--- src/rtl/debug_ctrl_pkg.sv ---
// Shared types and default timing constants for the debug step controller.
package debug_ctrl_pkg;

  typedef enum logic [1:0] {
    ST_HALT       = 2'd0,
    ST_WAIT_FRAME = 2'd1,
    ST_ADVANCE    = 2'd2,
    ST_RUN        = 2'd3
  } state_t;

  localparam int DEBOUNCE_CYCLES_DEF = 250000;
  localparam int RUN_DIV_DEF         = 2500000;

endpackage

--- src/rtl/btn_debounce.sv ---
// Push-button conditioner: 2-flop synchroniser, stability down-counter,
// accepted-level register and a one-cycle pulse on the accepted rising edge.
module btn_debounce #(
  parameter int STABLE_CYCLES = 4
) (
  input  logic clk,
  input  logic rst_n,
  input  logic i_btn,
  output logic o_rise
);

  localparam int CW = (STABLE_CYCLES > 1) ? $clog2(STABLE_CYCLES) : 1;
  localparam logic [CW-1:0] C_LOAD = CW'(STABLE_CYCLES - 1);

  logic          r_sync1;
  logic          r_sync2;
  logic          r_level;
  logic          r_rise;
  logic [2:0]    r_settle;
  logic [CW-1:0] r_cnt;

  always_ff @(posedge clk or negedge rst_n) begin
    if (!rst_n) begin
      r_sync1  <= 1'b0;
      r_sync2  <= 1'b0;
      r_level  <= 1'b0;
      r_rise   <= 1'b0;
      r_settle <= '0;
      r_cnt    <= C_LOAD;
    end else begin
      r_sync1  <= i_btn;
      r_sync2  <= r_sync1;
      r_settle <= {r_settle[1:0], 1'b1};
      r_rise   <= 1'b0;
      // Until the synchroniser holds a real sample, adopt its level silently
      // so a button held through reset is not seen as a fresh press.
      if (!r_settle[2]) begin
        r_level <= r_sync2;
        r_cnt   <= C_LOAD;
      end else if (r_sync2 == r_level) begin
        r_cnt <= C_LOAD;
      end else if (r_cnt == '0) begin
        r_level <= r_sync2;
        r_cnt   <= C_LOAD;
        r_rise  <= r_sync2;
      end else begin
        r_cnt <= r_cnt - CW'(1);
      end
    end
  end

  assign o_rise = r_rise;

endmodule

--- src/rtl/debug_step_ctrl.sv ---
// Core clock-enable sequencer: HALT, frame-synchronised single STEP and
// divided-rate RUN with an optional fetch-PC breakpoint.
//
// state      | meaning
// HALT       | core frozen, waiting for a step press or run switch edge
// WAIT_FRAME | step accepted, waiting for the start of vertical blank
// ADVANCE    | single cpu_en cycle, then back to HALT
// RUN        | cpu_en every RUN_DIV cycles until switch off or breakpoint
module debug_step_ctrl
  import debug_ctrl_pkg::*;
#(
  parameter int DEBOUNCE_CYCLES = DEBOUNCE_CYCLES_DEF,
  parameter int RUN_DIV         = RUN_DIV_DEF,
  parameter int CNT_W           = 16
) (
  input  logic             clk,
  input  logic             reset,
  input  logic             btn_step,
  input  logic             sw_run,
  input  logic             brk_en,
  input  logic [31:0]      brk_addr,
  input  logic [31:0]      pc_fe,
  input  logic             vblank,
  output logic             cpu_en,
  output logic             halted,
  output logic             brk_hit,
  output logic [CNT_W-1:0] step_count,
  output logic [1:0]       state_o
);

  localparam int DIV_W = (RUN_DIV > 1) ? $clog2(RUN_DIV) : 1;
  localparam logic [DIV_W-1:0] DIV_LOAD = DIV_W'(RUN_DIV - 1);

  logic             w_step_req;
  logic             w_run_rise;
  logic             w_run_fall;
  logic             w_due;
  logic             w_brk_match;

  logic             r_run_sync1;
  logic             r_run_sync2;
  logic             r_run_d;
  logic [2:0]       r_settle;
  logic             r_vb_d;
  logic             r_vb_rise;

  state_t           r_state;
  state_t           w_state_nxt;
  logic [DIV_W-1:0] r_div;
  logic [DIV_W-1:0] w_div_nxt;
  logic             r_skip_brk;
  logic             w_skip_nxt;
  logic             r_brk_hit;
  logic             w_brk_nxt;
  logic             r_cpu_en;
  logic             w_en_nxt;
  logic             r_halted;
  logic [CNT_W-1:0] r_step_count;

  btn_debounce #(
    .STABLE_CYCLES (DEBOUNCE_CYCLES)
  ) u_step_db (
    .clk    (clk),
    .rst_n  (reset),
    .i_btn  (btn_step),
    .o_rise (w_step_req)
  );

  always_ff @(posedge clk or negedge reset) begin
    if (!reset) begin
      r_run_sync1 <= 1'b0;
      r_run_sync2 <= 1'b0;
      r_run_d     <= 1'b0;
      r_settle    <= '0;
      r_vb_d      <= 1'b0;
      r_vb_rise   <= 1'b0;
    end else begin
      r_run_sync1 <= sw_run;
      r_run_sync2 <= r_run_sync1;
      r_run_d     <= r_run_sync2;
      r_settle    <= {r_settle[1:0], 1'b1};
      r_vb_d      <= vblank;
      r_vb_rise   <= vblank & ~r_vb_d;
    end
  end

  // Edges are suppressed until the synchroniser has a valid sample, so a
  // switch already on at reset release does not start a run.
  assign w_run_rise  = r_settle[2] &  r_run_sync2 & ~r_run_d;
  assign w_run_fall  = r_settle[2] & ~r_run_sync2 &  r_run_d;
  assign w_due       = (r_div == '0);
  assign w_brk_match = brk_en && (pc_fe == brk_addr) && !r_skip_brk;

  always_comb begin
    w_state_nxt = r_state;
    w_div_nxt   = r_div;
    w_skip_nxt  = r_skip_brk;
    w_brk_nxt   = r_brk_hit;
    w_en_nxt    = 1'b0;
    case (r_state)
      ST_HALT: begin
        if (w_step_req) begin
          w_state_nxt = ST_WAIT_FRAME;
        end else if (w_run_rise) begin
          w_state_nxt = ST_RUN;
          w_div_nxt   = DIV_LOAD;
          w_skip_nxt  = 1'b1;
          w_brk_nxt   = 1'b0;
        end
      end
      ST_WAIT_FRAME: begin
        if (r_vb_rise) begin
          w_state_nxt = ST_ADVANCE;
          w_en_nxt    = 1'b1;
          w_brk_nxt   = 1'b0;
        end
      end
      ST_ADVANCE: begin
        w_state_nxt = ST_HALT;
      end
      ST_RUN: begin
        if (w_run_fall) begin
          w_state_nxt = ST_HALT;
        end else begin
          w_div_nxt = w_due ? DIV_LOAD : (r_div - DIV_W'(1));
          if (w_due) begin
            if (w_brk_match) begin
              w_state_nxt = ST_HALT;
              w_brk_nxt   = 1'b1;
            end else begin
              w_en_nxt   = 1'b1;
              w_skip_nxt = 1'b0;
            end
          end
        end
      end
      default: begin
        w_state_nxt = ST_HALT;
      end
    endcase
  end

  always_ff @(posedge clk or negedge reset) begin
    if (!reset) begin
      r_state      <= ST_HALT;
      r_div        <= '0;
      r_skip_brk   <= 1'b0;
      r_brk_hit    <= 1'b0;
      r_cpu_en     <= 1'b0;
      r_halted     <= 1'b1;
      r_step_count <= '0;
    end else begin
      r_state    <= w_state_nxt;
      r_div      <= w_div_nxt;
      r_skip_brk <= w_skip_nxt;
      r_brk_hit  <= w_brk_nxt;
      r_cpu_en   <= w_en_nxt;
      r_halted   <= (w_state_nxt == ST_HALT);
      if (r_cpu_en) begin
        r_step_count <= r_step_count + CNT_W'(1);
      end
    end
  end

  assign cpu_en     = r_cpu_en;
  assign halted     = r_halted;
  assign brk_hit    = r_brk_hit;
  assign step_count = r_step_count;
  assign state_o    = r_state;

endmodule

--- config.mk ---
export PLATFORM = ihp-sg13g2
export DESIGN_NAME = debug_step_ctrl
export DESIGN_NICKNAME = d
export VERILOG_FILES = /design/src/rtl/debug_ctrl_pkg.sv /design/src/rtl/btn_debounce.sv /design/src/rtl/debug_step_ctrl.sv
export SDC_FILE = /design/constraint.sdc
export NUM_CORES = 1
export LEC_CHECK = 0
export BUFFER_PORTS_ARGS = -buffer_cell sg13g2_buf_2
export CORE_UTILIZATION = 49
export DETAILED_ROUTE_END_ITERATION = 12
export GPL_TIMING_DRIVEN = 0
export HOLD_SLACK_MARGIN = 0.15
export PLACE_DENSITY = 0.77
export SETUP_SLACK_MARGIN = 0.05
export SLEW_MARGIN = 20
export SYNTH_ARGS = -nofsm -noshare
export SYNTH_HDL_FRONTEND = slang
export SYNTH_SLANG_ARGS = --single-unit
--- constraint.sdc ---
create_clock -name clk -period 1.2 [get_ports clk]
set_input_delay 0.18 -clock clk [delete_from_list [all_inputs] [get_ports clk]]
set_output_delay 0.18 -clock clk [all_outputs]
set_load 0.005 [all_outputs]
=== Yosys cells after proc, flatten, opt, wreduce, memory -nomap -nowiden ===
Cells that the tools add are included.

* Input port bits: 70
* Output and inout port bits: 21
* Logic and storage cells: 96
* Register bits: 77

* Equality and inequality tests: 14
* Bitwise logic cells: 8
* Reduce and logical (&&, ||, !) cells: 13
* Add/sub/neg operators: 3
* Mux-type cells: 39

{| class="wikitable"
|+ Operators by type and width
! kind !! number
|-
| 2-to-1 mux 22 bit || 4
|-
| 2-to-1 mux 18 bit || 3
|-
| one-hot mux 22 bit (2 select lines) || 1
|-
| == test 32 bit || 1
|-
| zero test 22 bit || 1
|-
| subtractor 22 x 1 -> 22 bit (second input constant) || 1
|-
| 2-to-1 mux 1 bit || 21
|-
| zero test 18 bit || 1
|-
| inequality test 2 bit (second input constant) || 9
|-
| subtractor 18 x 1 -> 18 bit (second input constant) || 1
|-
| adder 16 x 1 -> 16 bit (second input constant) || 1
|-
| 2-to-1 mux 2 bit || 6
|-
| one-hot mux 2 bit (4 select lines) || 1
|-
| AND reduction 7 bit || 1
|-
| AND reduction 6 bit || 1
|-
| AND 1 bit || 5
|-
| == test 2 bit (second input constant) || 2
|-
| zero test 2 bit || 2
|-
| one-hot mux 1 bit (2 select lines) || 2
|-
| AND reduction 4 bit || 1
|-
| NOT 1 bit || 3
|-
| one-hot mux 1 bit (3 select lines) || 1
|-
| nonzero test 3 bit || 1
|-
| == test 2 x 1 -> 1 bit (second input constant) || 1
|-
| 5 further kinds || 6
|}

=== Longest topological paths before layout ===
* Depth after elaboration: 8
* Gate-level depth with buffers: 8
* Depth with buffers taken out: 5

=== Modules after synthesis ===
A second synthesis with hierarchy kept.

* Cells, all modules: 357
* Area total of the unflattened synthesis: 6809.4 sq um

{| class="wikitable"
|+ By module, submodules not included
! module !! area each (sq um) !! instances !! cells an instance !! sequential area each (sq um)
|-
| debug_step_ctrl || 4848.0 || 1 || 263 || 2547.4
|-
| btn_debounce || 1961.4 || 1 || 94 || 1224.7
|}

=== Least setup slack after synthesis ===
No wires, ideal clock.

* Path kind: register -> register
* From: register r_cpu_en, in the netlist cpu_en
* To: register r_step_count[14], in the netlist step_count[14]
* Data arrival time: 1.106 ns
* Data required time: 1.077 ns
* Stages on the path, launching flop included: 7
* Slack: -0.029 ns
* Library setup time: 0.123 ns
* Path buffers: 1
* Clock period less this slack: 1.229 ns
* Cell sequence: dfrbpq_1 > and4_2 > and4_1 > buf_4 > nand4_1 > or2_1 > xnor2_1

{| class="wikitable"
|+ RTL lines
! element !! line !! text
|-
| start: declaration || debug_step_ctrl.sv:55 || <nowiki>logic r_cpu_en;</nowiki>
|-
| start signal: assignment || debug_step_ctrl.sv:157 || <nowiki>r_cpu_en <= w_en_nxt;</nowiki>
|-
| end signal: assignment || debug_step_ctrl.sv:160 || <nowiki>r_step_count <= r_step_count + CNT_W'(1);</nowiki>
|-
| end: declaration || debug_step_ctrl.sv:58 || <nowiki>logic [CNT_W-1:0] r_step_count;</nowiki>
|}

=== Worst setup path after layout ===
* From: register r_div[8]
* To: register r_div[16]

* Word-level cells in the longest chain between the ends: 4

{| class="wikitable"
|+ Ends and longest elaborated chain
! element !! line !! text
|-
| start: declaration || debug_step_ctrl.sv:49 || <nowiki>logic [DIV_W-1:0] r_div;</nowiki>
|-
| start signal: assignment || debug_step_ctrl.sv:154 || <nowiki>r_div <= w_div_nxt;</nowiki>
|-
| subtractor 22 x 1 -> 22 bit / zero test 22 bit (equally long branches) || debug_step_ctrl.sv:125, debug_step_ctrl.sv:91 ||
|-
| 2-to-1 mux 22 bit * || debug_step_ctrl.sv:125 || <nowiki>w_div_nxt = w_due ? DIV_LOAD : (r_div - DIV_W'(1));</nowiki>
|-
| 2-to-1 mux 22 bit * || debug_step_ctrl.sv:122 || <nowiki>if (w_run_fall) begin</nowiki>
|-
| one-hot mux 22 bit (2 select lines) * || debug_step_ctrl.sv:100 || <nowiki>case (r_state)</nowiki>
|}

Every way passes the cells marked *; elsewhere a longest branch is shown, timed or not. The select of a mux whose other input is x is not followed.
A chain may end at the register's enable or synchronous reset.

==> metrics.cfg <==
[synthesis]
synth_seq_area_share=0.5297
syn-num-nets=437
syn-instance-count=367
yosysTopAreaCellShare=0.5297
synth-main-ff-cell=dfrbpq_1
synth_top_area_cell=dfrbpq_1
yosysWarnings=1
synth_area_leaders=dfrbpq_1 53%, xor2_1 9.1%, xnor2_1 4.5%
ys_types=30
syn_avg_cell_area_um2=18.65
synth_seq_cells=74
synth_area_um2=6844

[die]
ios=91
core_um2=13340
taps=0
rows=30
die_y_um=153.2
die_w_um=153.2
design.die.area_um2=23460
initial_core_util=0.5132

[sta]
finalCriticalPeriod_ns=1.347
finalSetupViolations=21
drv_fanout=1
max_slew_margin=0.9044
hold_slack_ns=0.1937
period_share=1.122
finalMaxSlewViolations=0
finClkSkew_ns=0.004875
setup_ws_ns=-0.1465
final-hold-violation-count=0
fmax_mhz=742.6
rsz0062_at_grt=true
tightest_slew_ns=0.2396
finalSetupTns_ns=-2.040

[clocking]
cts.sinks=74
clkTransAtPathRegs_ns=0.03
cts_buffers=17
clock_latency_ns=0.34
max-clock-path-buffers=2
cts_tree=built
cts-root-buf=buf_4
htreeDepth=4

[layout]
n_antenna_cell=0
fin_cells=557
nFillCells=613
final_nets=614
area_growth_pct=32.98
fin_util=0.6824
drive_gt1_frac=0.3321
final_area_um2=9101

[place]
place_area_um2=7815
port_buffers=90
dpl.cell_count=476
gp_congestion=0.4824
dp_hpwl_um=9958
place_ws_ns=-0.3185

[grt]
gr-usage-all-layers=0.07867
grt_pass1_vias=3284
grt.overflow.total=0
grt_pass1_wl_um=21300
antenna_found_initial=0
grt_start_max_net_pins=17

[detailed_routing]
drc_errors=0
viasPerCell=5.950
drt-wirelength-per-cell_um=25.61
dr.pass1.iters=4
vias=3314
drtAntennaViolNets=0
drt_iter0_markers=147
routed_wl_um=14260

[pwr]
power_frac_clock=0.290
netSwitchingFraction=0.1882
powerDensity_nw_per_um2=685.0
leakage_nw=331.5
power_switching_mw=1.173
internal_power_mw=5.060
irDropWorstVdd_uv=11040
finalPower_mw=6.234
p_comb_frac=0.118
pwr-share-seq=0.592

[worst_setup_path]
worstPathRequired_ns=1.42
arrival_ns=1.56
reg2reg_from=r_div[8]$_DFFE_PN0P_
crit_family=simple AND/OR/NAND/NOR gates
crit_path_cell_trace=or4_1 > buf_1 > nor3_2 > o21ai_1 > buf_4 > or4_1 > buf_1 > a21oi_2
crit_buf_inv=3
cp-start-kind=flop
r2r_cells=8
reg2reg_setup_slack_ns=-0.15
cp_max_fo=5
critical_path_class=reg2reg
slowest_delay_ns=0.25
cp_slowest_cell=or4_1
worstReg2RegEnd=r_div[16]$_DFFE_PN0P_
end_kind=flop

[run_status]
violations=max-fanout violations, negative setup slack
outcome=finished, violations left

[worst_hold_path]
hold_path_depth=0
hp-class=reg2reg
hold_start=u_step_db.r_settle[0]$_DFF_PN0_
worstHoldEndpoint=u_step_db.r_settle[1]$_DFF_PN0_

[job]
maxCapViolCount=0

==> cells in the mapped netlist, types with 9 or more instances <==
master	instances
nand4_1	11
xor2_1	43
nor2_1	30
nand3_1	10
xnor2_1	21
nor4_1	15
a21oi_1	14
nand2b_1	9
nor2b_1	10
or3_1	9
nand2_1	19
or4_1	10
or2_1	13
dfrbpq_1	74
o21ai_1	22
==> placed cells by master (no fill, tap or decap) <==
| cell | n |
|---|---|
| nand2_1 | 16 |
| nand3b_1 | 4 |
| nor2b_2 | 1 |
| nor4_2 | 4 |
| and4_2 | 1 |
| or3_1 | 9 |
| nor2_2 | 2 |
| tiehi | 1 |
| dlygate4sd3_1 | 3 |
| buf_4 | 2 |
| and4_1 | 3 |
| nor2b_1 | 9 |
| xnor2_1 | 21 |
| a21oi_1 | 5 |
| nor3_2 | 8 |
| buf_8 | 22 |
| nand2_2 | 3 |
| inv_1 | 12 |
| a21o_1 | 3 |
| or4_1 | 10 |
| and2_1 | 2 |
| o21ai_1 | 22 |
| a21oi_2 | 9 |
| nand2b_1 | 9 |
| mux2_1 | 5 |
| buf_1 | 63 |
| buf_2 | 101 |
| nor4_1 | 15 |
| a22oi_1 | 2 |
| or2_1 | 13 |
| nand3_1 | 10 |
| nand4_1 | 11 |
| and2_2 | 2 |
| buf_16 | 5 |
| nor3_1 | 4 |
| dfrbpq_1 | 49 |
| dfrbpq_2 | 25 |
| xor2_1 | 43 |
| nor2_1 | 28 |
==> worst max path at each step <==
stage	start	endpoint	slack, ns	cells after the start
finish	r_div[8]$_DFFE_PN0P_	r_div[16]$_DFFE_PN0P_	-0.15	8
CTS	r_run_sync2$_DFF_PN0_	r_div[10]$_DFFE_PN0P_	-0.09	7
global placement	r_settle[2]$_DFF_PN0_	r_div[17]$_DFFE_PN0P_	-0.16	6
global route	r_div[10]$_DFFE_PN0P_	r_div[16]$_DFFE_PN0P_	-0.23	8
detailed placement	r_div[7]$_DFFE_PN0P_	r_div[20]$_DFFE_PN0P_	-0.32	7
floorplan	step_count[1]$_DFFE_PN0P_	step_count[14]$_DFFE_PN0P_	0.02	6
==> kinds of logic (layout without fill, tap and decap cells) <==
group / after synthesis / after routing / share of synthesized area
compound gates: 41 / 41 / 0.05646
flops: 74 / 74 / 0.5297
simple gates: 164 / 164 / 0.2413
mux: 5 / 5 / 0.01326
xor+xnor: 64 / 64 / 0.1357
buf+inv: 18 / 208 / 0.02253
other cells: 1 / 1 / 0.001060
==> layer usage <==
layer   global-route usage  wire, um  vias to the layer above
Metal1                   -         -                     1708
Metal2              0.2210      8542                     1542
Metal3              0.1061      5317                       62
Metal4            0.002144       393                        2
Metal5                   0         9                        -
==> worst reg2reg max path, stage by stage (launching register included) <==
cell	delay [ns]
dfrbpq_2	0.19
or4_1	0.25
buf_1	0.10
nor3_2	0.10
o21ai_1	0.09
buf_4	0.12
or4_1	0.22
buf_1	0.09
a21oi_2	0.06
==> power groups by stage <==
stage	clock [mW]	sequential, mW	combinational, mW
after floorplan	0	3.70	0.285
after global placement	0	3.72	0.548
after detailed placement	0	3.73	0.579
after CTS	1.82	3.69	0.697
after global routing	1.92	3.71	0.792
final	1.81	3.69	0.735
==> layout make-up <==
type	count	area [um2]	area share
clock inverters	6	32.66	0.003589
repair buffers	159	1542	0.1695
clock buffers	26	457.2	0.05024
tie cells	1	7.258	0.0007974
plain buffers	11	197.8	0.02173
inverters	6	32.66	0.003589
flip-flops and latches	74	3671	0.4033
multi-input cells	274	3161	0.3473
==> sequential cells by signal (all words and copies together) (netlist names), 2 cells and up <==
signal,count
r_div,22
u_step_db.r_cnt,18
step_count,16
state_o,2
u_step_db.r_settle,2
==> timing repair <==
action,4_1_cts,5_1_grt
pin swaps,34,34
setup buffers,34,16
endpoints found under the hold margin,4,0
endpoints found under the setup margin,45,43
gates resized for setup,42,34
hold buffers,3,0
Power figures use the tool's default switching activity.
